--- config.mk ---
export PLATFORM = ihp-sg13g2
export DESIGN_NAME = core_lsu
export DESIGN_NICKNAME = d
export VERILOG_FILES = /design/src/rtl/core_lsu.sv
export SDC_FILE = /design/constraint.sdc
export NUM_CORES = 1
export LEC_CHECK = 0
export BUFFER_PORTS_ARGS = -buffer_cell sg13g2_buf_4
export CORE_MARGIN = 22
export CORE_UTILIZATION = 41
export CTS_CLUSTER_SIZE = 7
export DETAILED_ROUTE_END_ITERATION = 16
export PLACE_DENSITY = 0.68
export SYNTH_ARGS = -nofsm -noshare
export SYNTH_HDL_FRONTEND = slang
export SYNTH_SLANG_ARGS = --single-unit
--- constraint.sdc ---
create_clock -name clk_i -period 1.8 [get_ports clk_i]
set_input_delay 0.36 -clock clk_i [delete_from_list [all_inputs] [get_ports clk_i]]
set_output_delay 0.36 -clock clk_i [all_outputs]
set_load 0.02 [all_outputs]
--- src/rtl/core_lsu.sv ---
// Load/store unit: runs one load/store per issue against data memory or the
// stdin/stdout port, writes loads back to the register file, then pulses done.
module core_lsu #(
  parameter logic [7:0] IO_ADDR = 8'hFF,
  parameter bit         IO_EN   = 1'b1
) (
  input  logic        clk_i,
  input  logic        rst_i,
  input  logic        req_en_i,
  input  logic        req_wen_i,
  input  logic        req_kind_i,
  input  logic [15:0] req_instr_i,
  input  logic [15:0] req_rt_val_i,
  input  logic [15:0] req_rd_val_i,
  output logic        busy_o,
  output logic        done_o,
  output logic [3:0]  done_rd_o,
  output logic        mem_req_o,
  output logic        mem_wen_o,
  output logic [7:0]  mem_addr_o,
  output logic [15:0] mem_wdata_o,
  input  logic        mem_ack_i,
  input  logic [15:0] mem_rdata_i,
  input  logic        stdin_valid_i,
  input  logic [15:0] stdin_data_i,
  output logic        stdin_ready_o,
  output logic        stdout_valid_o,
  output logic [15:0] stdout_data_o,
  input  logic        stdout_ready_i,
  output logic        arf_wen_o,
  output logic [3:0]  arf_waddr_o,
  output logic [15:0] arf_wdata_o
);

  // state | meaning
  // IDLE  | waiting for a request
  // MEM   | memory request held until ack
  // IN    | waiting for a stdin word
  // OUT   | presenting a stdout word until accepted
  // WB    | completion cycle: done pulse, load writeback
  typedef enum logic [2:0] {
    S_IDLE = 3'd0,
    S_MEM  = 3'd1,
    S_IN   = 3'd2,
    S_OUT  = 3'd3,
    S_WB   = 3'd4
  } state_e;

  state_e      state_q, state_d;
  logic [3:0]  rd_q, rd_d;
  logic        wen_q, wen_d;
  logic [7:0]  addr_q, addr_d;
  logic [15:0] data_q, data_d;

  logic        busy_q, busy_d;
  logic        done_q, done_d;
  logic [3:0]  done_rd_q, done_rd_d;
  logic        mem_req_q, mem_req_d;
  logic        mem_wen_q, mem_wen_d;
  logic [7:0]  mem_addr_q, mem_addr_d;
  logic [15:0] mem_wdata_q, mem_wdata_d;
  logic        stdin_ready_q, stdin_ready_d;
  logic        stdout_valid_q, stdout_valid_d;
  logic [15:0] stdout_data_q, stdout_data_d;
  logic        arf_wen_q, arf_wen_d;
  logic [3:0]  arf_waddr_q, arf_waddr_d;
  logic [15:0] arf_wdata_q, arf_wdata_d;

  logic [7:0]  req_addr;
  logic        req_io;
  logic        unused_bits;

  assign unused_bits = ^{req_instr_i[15:12], req_rt_val_i[15:8]};

  assign req_addr = req_kind_i ? req_instr_i[7:0] : req_rt_val_i[7:0];
  assign req_io   = IO_EN && (req_addr == IO_ADDR);

  always_comb begin
    state_d = state_q;
    rd_d    = rd_q;
    wen_d   = wen_q;
    addr_d  = addr_q;
    data_d  = data_q;

    case (state_q)
      S_IDLE: begin
        if (req_en_i) begin
          rd_d   = req_instr_i[11:8];
          wen_d  = req_wen_i;
          addr_d = req_addr;
          data_d = req_rd_val_i;
          if (req_io) state_d = req_wen_i ? S_OUT : S_IN;
          else        state_d = S_MEM;
        end
      end
      S_MEM: begin
        if (mem_ack_i) begin
          if (!wen_q) data_d = mem_rdata_i;
          state_d = S_WB;
        end
      end
      S_IN: begin
        if (stdin_valid_i && stdin_ready_q) begin
          data_d  = stdin_data_i;
          state_d = S_WB;
        end
      end
      S_OUT: begin
        if (stdout_ready_i) state_d = S_WB;
      end
      S_WB:    state_d = S_IDLE;
      default: state_d = S_IDLE;
    endcase
  end

  // Outputs are decoded from the next state so they appear registered,
  // aligned with the state they describe.
  always_comb begin
    busy_d         = (state_d != S_IDLE);
    mem_req_d      = (state_d == S_MEM);
    mem_wen_d      = mem_req_d && wen_d;
    mem_addr_d     = mem_req_d ? addr_d : 8'h00;
    mem_wdata_d    = (mem_req_d && wen_d) ? data_d : 16'h0000;
    stdin_ready_d  = (state_d == S_IN);
    stdout_valid_d = (state_d == S_OUT);
    stdout_data_d  = stdout_valid_d ? data_d : 16'h0000;
    done_d         = (state_d == S_WB);
    done_rd_d      = done_d ? rd_d : 4'h0;
    arf_wen_d      = done_d && !wen_d && (rd_d != 4'h0);
    arf_waddr_d    = (done_d && !wen_d) ? rd_d : 4'h0;
    arf_wdata_d    = (done_d && !wen_d) ? data_d : 16'h0000;
  end

  always_ff @(posedge clk_i) begin
    if (rst_i) begin
      state_q        <= S_IDLE;
      rd_q           <= 4'h0;
      wen_q          <= 1'b0;
      addr_q         <= 8'h00;
      data_q         <= 16'h0000;
      busy_q         <= 1'b0;
      done_q         <= 1'b0;
      done_rd_q      <= 4'h0;
      mem_req_q      <= 1'b0;
      mem_wen_q      <= 1'b0;
      mem_addr_q     <= 8'h00;
      mem_wdata_q    <= 16'h0000;
      stdin_ready_q  <= 1'b0;
      stdout_valid_q <= 1'b0;
      stdout_data_q  <= 16'h0000;
      arf_wen_q      <= 1'b0;
      arf_waddr_q    <= 4'h0;
      arf_wdata_q    <= 16'h0000;
    end else begin
      state_q        <= state_d;
      rd_q           <= rd_d;
      wen_q          <= wen_d;
      addr_q         <= addr_d;
      data_q         <= data_d;
      busy_q         <= busy_d;
      done_q         <= done_d;
      done_rd_q      <= done_rd_d;
      mem_req_q      <= mem_req_d;
      mem_wen_q      <= mem_wen_d;
      mem_addr_q     <= mem_addr_d;
      mem_wdata_q    <= mem_wdata_d;
      stdin_ready_q  <= stdin_ready_d;
      stdout_valid_q <= stdout_valid_d;
      stdout_data_q  <= stdout_data_d;
      arf_wen_q      <= arf_wen_d;
      arf_waddr_q    <= arf_waddr_d;
      arf_wdata_q    <= arf_wdata_d;
    end
  end

  assign busy_o         = busy_q;
  assign done_o         = done_q;
  assign done_rd_o      = done_rd_q;
  assign mem_req_o      = mem_req_q;
  assign mem_wen_o      = mem_wen_q;
  assign mem_addr_o     = mem_addr_q;
  assign mem_wdata_o    = mem_wdata_q;
  assign stdin_ready_o  = stdin_ready_q;
  assign stdout_valid_o = stdout_valid_q;
  assign stdout_data_o  = stdout_data_q;
  assign arf_wen_o      = arf_wen_q;
  assign arf_waddr_o    = arf_waddr_q;
  assign arf_wdata_o    = arf_wdata_q;

endmodule

==> out/qor.txt, run 1 <==
Later-pin clock latency in the skew report -> 0.30 ns
RD Place Congestion -> 0.586
Critical path required time -> 1.98 ns
Simple-gate area share of the yosys netlist -> 21.7%
Synth cell count leaders -> dfrbpq_1 (102), and2_1 (92), a21oi_1 (39)
Combinational Power Share -> 9.2%
Io pins -> 159
RSZ-0062 raised after global routing -> no
IO Port Bufs -> 146
Leakage power -> 0.583 uW
Htree depth -> 4
Final worst path period share -> 88.9%
YS warnings -> 1
Worst slew pin tran -> 0.372 ns
Fillers -> 1061
Post-synth top area cell -> dfrbpq_1
Pre-CTS WS -> -0.0216 ns
Setup CP Type -> flop to flop
Syn Area/Cell -> 19.3 um2
Dpl cells -> 693
Gr ovfl total -> 0
Post-CTS Setup Bufs -> 0
CTS Hold Bufs -> 0
Floorplan die width -> 188 um
Clock share of power -> 35.0%
Post-route ant nets -> 0
Status -> finished with violations
Core footprint -> 20100 um2
Largest family of logic cells by synthesized area -> simple AND/OR/NAND/NOR gates
Maximum root-to-sink buffer count -> 2
Multiplexer area fraction after synthesis -> 6.22%
CTS resizes -> 0
Pwr dens -> 476 nW/um2
Metal3 routed WL -> 8350 um
Worst hold slack -> 0.217 ns
Register area share after synthesis -> 59.0%
Hold wc startpoint -> rst_i
Hold WC Path Type -> input port to flop
Vias/cell -> 5.25
Largest net degree at the start of global routing -> 17
Tap Count -> 0
Die footprint -> 35200 um2
Layout Area Growth over Synthesis -> 43.2%
DP HPWL -> 16500 um
Peak Freq -> 0.625 GHz
Most used DFF post-synth -> dfrbpq_1
Crit Reg-Reg Startpoint -> state_q[0]
Clk sink count -> 102
Vias in the first global route -> 3994
Max FO, Critical Path -> 8
DR WL/cell -> 28.1 um
Worst-path clk slew -> 0.03 ns
Sw frac -> 16.9%
Post-synthesis cell type count -> 29
Overall Global Routing Usage -> 7.80%
Setup crit end kind -> flop
Cells after synthesis -> 438
Synth area leaders -> dfrbpq_1 (59%), and2_1 (9.9%), mux2_1 (6.2%)
Fraction of layout cells with a size suffix above 1 -> 23.8%
DRT Pass-1 Iters -> 4
Failing checks -> fanout limit
Metal2 WL -> 11500 um
Post-synth top area share -> 59.0%
CP startpoint -> state_q[0]
Flop pwr share -> 55.8%
Antenna violations before repair -> 0
Final worst slack -> 0.200 ns
Row count -> 37
WL final -> 20200 um
FF+latch count, synth -> 102
DRC -> 0
Final Hold Fails -> 0
CTS tree -> done
Worst Skew -> 0.00622 ns
Compound-cell area share of the yosys netlist -> 8.87%
NetSw -> 976 uW
# nets final -> 800
First-pass GRT wire length -> 30400 um
ANT cells -> 0
Internal -> 4790 uW
Fin crit period -> 1.60 ns
Most common cell in the synthesized netlist -> dfrbpq_1
Clk root buf -> buf_8
Metal4 wire len -> 370 um
Slew margin rel. -> 85.1%
Die Span Y -> 188 um
# Max-Cap Violations -> 0
XOR/XNOR Fraction of Synth Area -> 0%
Max Slew Vio Count -> 0
Vias -> 3779
CTS Buf Count -> 17
Initial Utilization -> 42.2%
Final cell count without fillers -> 720
Arrival time at the worst endpoint -> 1.78 ns
Mapped Area -> 8460 um2
Worst setup SP type -> flop
Finish-stage setup viols -> 0
Post-route setup TNS -> 0 ns
Max-fanout violation count -> 1
Worst VDD drop -> 0.0167 V
Drt initial violations -> 198
[flip-flops by register name, indices dropped and copies added, names as in the netlist]
name,cells
stdout_valid_o,1
busy_o,1
mem_wen_o,1
mem_wdata_o,16
stdout_data_o,16
state_q,3
mem_req_o,1
done_rd_o,4
data_q,16
arf_wen_o,1
arf_waddr_o,4
mem_addr_o,8
stdin_ready_o,1
arf_wdata_o,16
rd_q,4
wen_q,1
addr_q,8
[critical path: stages, from the launching register on]
cell      delay, ns
dfrbpq_1       0.24
nor2_2         0.15
and2_1         0.15
buf_1          0.20
buf_1          0.23
a21oi_1        0.11
o21ai_1        0.23
and3_1         0.17
[power groups by stage]
stage / logic, uW / clock network [uW] / registers (uW)
floorplan: 295 / 0 / 3250
global placement: 514 / 0 / 3240
detailed placement: 528 / 0 / 3240
CTS: 530 / 2060 / 3210
global route: 584 / 2130 / 3220
finish: 530 / 2020 / 3210
[cell usage in the layout (no fill, tap or decap), types with 15 or more instances in the layout]
master / synthesis / layout
a22oi_1: 18 / 18
and2_1: 92 / 92
nand4_1: 15 / 15
buf_1: 15 / 35
nand2b_1: 18 / 18
o21ai_1: 16 / 16
buf_16: 0 / 16
dfrbpq_1: 102 / 102
mux2_1: 29 / 29
and3_1: 19 / 19
nor2_1: 17 / 17
tiehi: 1 / 102
buf_4: 3 / 147
a21oi_1: 39 / 39
[routing by layer]
layer	share of wire, %	track usage [%]
Metal5	0	0
Metal2	57	20.7
Metal3	41	11.5
Metal4	1.8	0.0630
[path summary, 6_finish.rpt]
| check | end | slack (ns) | cells past startpoint |
|---|---|---|---|
| max | mem_wdata_o[11] | 0.20 | 7 |
| min | state_q[1] | 0.22 | 2 |
| max reg2reg | mem_wdata_o[11] | 0.20 | 7 |
| min reg2reg | addr_q[2] | 0.32 | 2 |
[layout make-up]
type	instances	area [um2]	area share, %
clock inverters	10	54.4	0.449
flip-flops and latches	102	5000	41.2
multi-input cells	299	3110	25.7
repair buffers	187	2450	20.2
inverters	3	16.3	0.135
clock buffers	17	749	6.18
tie cells	102	740	6.11
[stage by stage]
stage	total power, uW	utilization (%)	area (um2)
floorplan	3550	-	9200
global placement	3750	56.4	11300
detailed placement	3770	56.4	11300
CTS	5800	60.4	12100
global route	5940	60.4	12100
finish	5760	60.4	12100
[cell families (layout without fill, tap and decap cells)]
family | Yosys count | count (layout)
multiplexers | 29 | 29
buffers and inverters | 36 | 217
AND/OR/NAND/NOR | 193 | 193
flip-flops | 102 | 102
other | 1 | 102
AO/OA/AOI/OAI | 77 | 77
Note: power is estimated with default switching activity, not from simulation.
==> run 2: changes to the inputs <==
--- a/config.mk
+++ b/config.mk
@@ -8,6 +8,7 @@
 export BUFFER_PORTS_ARGS = -buffer_cell sg13g2_buf_4
 export CORE_MARGIN = 22
 export CORE_UTILIZATION = 41
+export CTS_BUF_LIST = sg13g2_buf_4
 export CTS_CLUSTER_SIZE = 7
 export DETAILED_ROUTE_END_ITERATION = 16
 export PLACE_DENSITY = 0.68
==> run 2 against run 1 <==
The run still ends with fanout limit unresolved. Combinational power is essentially flat. Sequential share of layout area grew 1.8 points. Count of clock-buffer cells in the layout is the same. Largest cell class unchanged. Highest routed layer unchanged.
==> out/qor.txt, run 2 (same netlist as run 1, synthesis figures left out) <==
Fin crit period -> 1.62 ns (+0.0202 ns)
Crit Reg-Reg Startpoint -> state_q[0]
Flop-to-flop setup slack -> 0.18 ns (-0.02 ns)
Finish-stage setup viols -> 0 (unchanged)
DP HPWL -> 16500 um (unchanged)
Worst-path clk slew -> 0.05 ns (+0.02 ns)
First-pass GRT wire length -> 30100 um (-0.83%)
Htree depth -> 4 (unchanged)
Post-CTS Setup Bufs -> 0 (unchanged)
Overall Global Routing Usage -> 7.74% (-0.058 points)
Path depth of the worst reg2reg path -> 7 (unchanged)
Post-route setup TNS -> 0 ns (unchanged)
Io pins -> 159 (unchanged)
Peak Freq -> 0.617 GHz (-1.2%)
Drt initial violations -> 216 (+9.1%)
Die Span Y -> 188 um (unchanged)
DP Area -> 11300 um2 (unchanged)
Vias in the first global route -> 3986 (-0.20%)
Tap Count -> 0 (unchanged)
Post-route ant nets -> 0 (unchanged)
Setup CP Type -> flop to flop
RSZ-0062 raised after global routing -> no
DRT Pass-1 Iters -> 4 (unchanged)
Row count -> 37 (unchanged)
CP startpoint -> state_q[0]
Vias/cell -> 5.35 (+1.9%)
CTS Hold Bufs -> 0 (unchanged)
Final worst path period share -> 90.0% (+1.1 points)
Floorplan die width -> 188 um (unchanged)
Clk root buf -> buf_4
Worst VDD drop -> 0.00802 V (-52%)
DR WL/cell -> 27.9 um (-0.61%)
Critical path required time -> 1.98 ns (about the same)
WL final -> 20100 um (-0.61%)
Largest net degree at the start of global routing -> 17 (unchanged)
Gr ovfl total -> 0 (unchanged)
Max-fanout violation count -> 1 (unchanged)
Worst setup SP type -> flop
Arrival time at the worst endpoint -> 1.80 ns (+0.02 ns)
Sw frac -> 17.5% (+0.52 points)
Initial Utilization -> 42.2% (unchanged)
Vias -> 3851 (+1.9%)
CTS tree -> done
Multi-input gate area -> 3110 um2 (unchanged)
Max Slew Vio Count -> 0 (unchanged)
Clk sink count -> 102 (unchanged)
Final Hold Fails -> 0 (unchanged)
Maximum root-to-sink buffer count -> 2 (unchanged)
Worst slew pin tran -> 0.373 ns (+0.000888 ns)
NetSw -> 801 uW (-18%)
Die footprint -> 35200 um2 (unchanged)
Layout Area Growth over Synthesis -> 37.2%
Commonest non-fill, non-tap cell in the layout -> buf_4
Final non-filler cell area -> 11600 um2 (-4.1%)
Fraction of layout cells with a size suffix above 1 -> 23.8% (unchanged)
Combinational Power Share -> 11.5% (+2.3 points)
Hold WC Path Type -> input port to flop
CP Capture Point -> mem_wdata_o[11]
Slew margin rel. -> 85.1% (about the same)
Clock share of power -> 18.8% (-16 points)
Later-pin clock latency in the skew report -> 0.31 ns (about the same)
IO Port Bufs -> 146 (unchanged)
Pwr dens -> 395 nW/um2 (-17%)
CTS Buf Count -> 17 (unchanged)
Failing checks -> fanout limit
Flop pwr share -> 69.7% (+14 points)
ANT cells -> 0 (unchanged)
Critical R2R Capture -> mem_wdata_o[11]
# nets final -> 800 (unchanged)
DRC -> 0 (unchanged)
Status -> finished with violations
Worst Skew -> 0.0114 ns (+0.00520 ns)
Fillers -> 1109 (+4.5%)
Most frequent cells in the layout -> buf_4 (164), dfrbpq_1 (102), tiehi (102)
Worst hold slack -> 0.208 ns (-0.00876 ns)
Reg area -> 5000 um2 (unchanged)
Antenna violations before repair -> 0 (unchanged)
Leakage power -> 0.595 uW (+2.2%)
Setup crit end kind -> flop
Core footprint -> 20100 um2 (unchanged)
# Max-Cap Violations -> 0 (unchanged)
RD Place Congestion -> 0.586 (unchanged)
Internal -> 3780 uW (-21%)
CTS resizes -> 0 (unchanged)
Max FO, Critical Path -> 8 (unchanged)
## run 2: cell types whose count changed in the layout (fill, tap and decap cells not counted)
cell / previous run / this run
buf_16: 16 / 0
buf_4: 147 / 164
buf_8: 2 / 1
## run 2: metrics by stage
stage | util [%] | cells | total power [uW] | setup WS (ns)
CTS | 57.9 | 720 | 4620 | 0.149
global placement | 56.4 | 693 | 3750 | -0.0341
floorplan | - | 539 | 3550 | 0.345
detailed placement | 56.4 | 693 | 3770 | -0.0216
finish | 57.9 | 720 | 4590 | 0.179
global route | 57.9 | 720 | 4750 | 0.0219
## run 2: power by group through the flow
stage / clock network [uW] / registers [uW] / logic [uW]
after floorplan: 0 / 3250 / 295
after global placement: 0 / 3240 / 514
after detailed placement: 0 / 3240 / 528
after CTS: 894 / 3190 / 530
after global routing: 973 / 3200 / 584
final: 862 / 3200 / 528
## run 2: how the worst min path moves through the flow
| stage | to | depth (start not counted) | from |
|---|---|---|---|
| final | state_q[1] | 2 | rst_i |
| after floorplan | addr_q[3] | 2 | addr_q[3] |
| after detailed placement | addr_q[7] | 2 | addr_q[7] |
| after global routing | state_q[1] | 2 | rst_i |
| after global placement | addr_q[6] | 2 | addr_q[6] |
| after CTS | state_q[1] | 2 | rst_i |
## run 2: metal layers
metal	GRT usage [%]	wire length (um)
Metal2	20.6	11300
Metal3	11.4	8320
Metal4	0.0126	518
Metal5	0	0
## run 2: cell type report
type / instances / area share (%)
clock buffer: 17 / 2.12
clock inverter: 10 / 0.469
inverter: 3 / 0.141
multi-input combinational: 299 / 26.8
sequential: 102 / 43.0
tie: 102 / 6.37
timing repair buffer: 187 / 21.1
## run 2: worst max-delay path: stages, from the launching register on
cell,delay (ns)
dfrbpq_1,0.25
nor2_2,0.15
and2_1,0.15
buf_1,0.20
buf_1,0.23
a21oi_1,0.11
o21ai_1,0.23
and3_1,0.17
==> run 3: changes to the inputs <==
==> config.mk (replaced) <==
export PLATFORM = ihp-sg13g2
export DESIGN_NAME = core_lsu
export DESIGN_NICKNAME = d
export VERILOG_FILES = /design/src/rtl/core_lsu.sv
export SDC_FILE = /design/constraint.sdc
export NUM_CORES = 1
export LEC_CHECK = 0
export CORE_MARGIN = 22
export CORE_UTILIZATION = 41
export CTS_BUF_LIST = sg13g2_buf_4
export CTS_CLUSTER_SIZE = 7
export DETAILED_ROUTE_END_ITERATION = 16
export DONT_BUFFER_PORTS = 1
export PLACE_DENSITY = 0.59
export RECOVER_POWER = 100
export SYNTH_ARGS = -nofsm -noshare
export SYNTH_HDL_FRONTEND = slang
export SYNTH_SLANG_ARGS = --single-unit
==> run 3 against run 2 <==
The run still ends with fanout limit unresolved. Critical path type unchanged. Sequential power about the same. Largest power group unchanged. Non-clock buffer count down 153. Largest cell class unchanged. Via count down 16%.
==> out/qor.txt, run 3 (same netlist as run 1, synthesis figures left out) <==
Status -> finished with violations
Failing checks -> fanout limit
Later-pin clock latency in the skew report -> 0.30 ns (about the same)
Sw frac -> 17.0% (-0.50 points)
First-pass GRT wire length -> 27200 um (-9.9%)
Finished Core Util -> 46.9% (-11 points)
Finish-stage setup viols -> 0 (unchanged)
Worst-path clk slew -> 0.05 ns (about the same)
Critical path buffers and inverters -> 2 (unchanged)
Hold WC Path Type -> input port to flop
WL final -> 18700 um (-7.2%)
Worst slew pin tran -> 0.380 ns (+0.00646 ns)
Antenna violations before repair -> 0 (unchanged)
CP max stage cell -> o21ai_1
Setup crit end kind -> flop
Max-fanout violation count -> 1 (unchanged)
Leakage power -> 0.699 uW (+17%)
Vias/cell -> 5.72 (+6.9%)
Fraction of layout cells with a size suffix above 1 -> 3.70% (-20 points)
Floorplan die width -> 188 um (unchanged)
Largest net degree at the start of global routing -> 19 (+2)
Most frequent cells in the layout -> dfrbpq_1 (102), tiehi (102), and2_1 (92)
Max incr delay on CP -> 0.26 ns (about the same)
Clk root buf -> buf_4
IO Port Bufs -> 0 (-100%)
Tap Count -> 0 (unchanged)
# Max-Cap Violations -> 0 (unchanged)
Post-route setup TNS -> 0 ns (unchanged)
CTS Hold Bufs -> 0 (unchanged)
Fillers -> 1185 (+6.9%)
DR WL/cell -> 32.9 um (+18%)
Fin crit period -> 1.63 ns (+0.0126 ns)
Crit path cell chain -> nor2_2 > and2_1 > buf_2 > buf_1 > a21oi_1 > o21ai_1 > and3_1
Clock share of power -> 19.3% (+0.5 points)
Internal -> 3680 uW (-2.9%)
Critical path required time -> 1.98 ns (about the same)
Largest delay contributor family on the critical path -> simple AND/OR/NAND/NOR gates
Die Span Y -> 188 um (unchanged)
Max FO, Critical Path -> 8 (unchanged)
Vias in the first global route -> 3336 (-16%)
Worst VDD drop -> 0.00430 V (-46%)
Arrival time at the worst endpoint -> 1.81 ns (about the same)
Final Hold Fails -> 0 (unchanged)
RSZ-0062 raised after global routing -> no
Max Slew Vio Count -> 0 (unchanged)
Htree depth -> 4 (unchanged)
Core footprint -> 20100 um2 (unchanged)
ANT cells -> 0 (unchanged)
Worst hold slack -> 0.119 ns (-0.0890 ns)
Flop pwr share -> 72.7% (+3.0 points)
Io pins -> 159 (unchanged)
# nets final -> 647 (-19%)
Die footprint -> 35200 um2 (unchanged)
Setup CP Type -> flop to flop
Final worst path period share -> 90.7% (+0.70 points)
Row count -> 37 (unchanged)
Drt initial violations -> 177 (-18%)
Gr ovfl total -> 0 (unchanged)
Combinational Power Share -> 8.0% (-3.5 points)
DRT Pass-1 Iters -> 4 (unchanged)
NetSw -> 751 uW (-6.2%)
Final cell count without fillers -> 567 (-21%)
Layout Area Growth over Synthesis -> 11.3%
Worst setup SP type -> flop
Overall Global Routing Usage -> 7.15% (-0.59 points)
Initial Utilization -> 42.2% (unchanged)
Peak Freq -> 0.612 GHz (-0.77%)
Slew margin rel. -> 84.9% (-0.26 points)
RD Place Congestion -> 0.593 (+1.3%)
DRC -> 0 (unchanged)
Post-route ant nets -> 0 (unchanged)
Dpl cells -> 540 (-22%)
DP HPWL -> 15000 um (-9.3%)
Clk sink count -> 102 (unchanged)
CTS tree -> done
Post-CTS Setup Bufs -> 0 (unchanged)
Vias -> 3242 (-16%)
CTS Buf Count -> 17 (unchanged)
Pwr dens -> 470 nW/um2 (+19%)
Worst Skew -> 0.00777 ns (-0.00365 ns)
CTS resizes -> 0 (unchanged)
Maximum root-to-sink buffer count -> 2 (unchanged)
-- run 3: per-stage QoR --
stage	total power, uW	setup WS [ns]	cell area [um2]
2_1_floorplan	3550	0.345	9200
3_3_place_gp	3610	0.0578	9120
3_5_place_dp	3620	0.0617	9120
4_1_cts	4470	0.131	9420
5_1_grt	4600	0.0123	9420
6_report	4430	0.167	9420
-- run 3: final cells by class --
| type | count | area, um2 | share of cell area (%) |
|---|---|---|---|
| tie cells | 102 | 740 | 7.86 |
| inverters | 3 | 16.3 | 0.173 |
| multi-input cells | 299 | 3110 | 33.0 |
| flip-flops and latches | 102 | 5000 | 53.1 |
| clock buffers | 17 | 247 | 2.62 |
| clock inverters | 10 | 54.4 | 0.578 |
| repair buffers | 34 | 250 | 2.66 |
-- run 3: metal layers --
metal / track usage, % / up-vias / wire [um] / share of wire (%)
Metal2: 18.4 / 1430 / 10300 / 55
Metal1: - / 1733 / - / -
Metal5: 0 / - / 10 / 0.054
Metal3: 10.8 / 75 / 7860 / 42
Metal4: 0.378 / 4 / 529 / 2.8
-- run 3: path summary, 6_finish.rpt --
check / cells past startpoint / to / startpoint / slack [ns]
min reg2reg: 2 / addr_q[5] / addr_q[5] / 0.32
min: 1 / state_q[1] / rst_i / 0.12
max: 7 / mem_wdata_o[1] / state_q[0] / 0.17
max reg2reg: 7 / mem_wdata_o[1] / state_q[0] / 0.17
-- run 3: power by group through the flow --
stage	Combinational [uW]	Sequential (uW)	Clock [uW]
6_report	354	3220	853
5_1_grt	400	3220	980
3_5_place_dp	355	3270	0
2_1_floorplan	295	3250	0
3_3_place_gp	346	3270	0
4_1_cts	356	3220	892
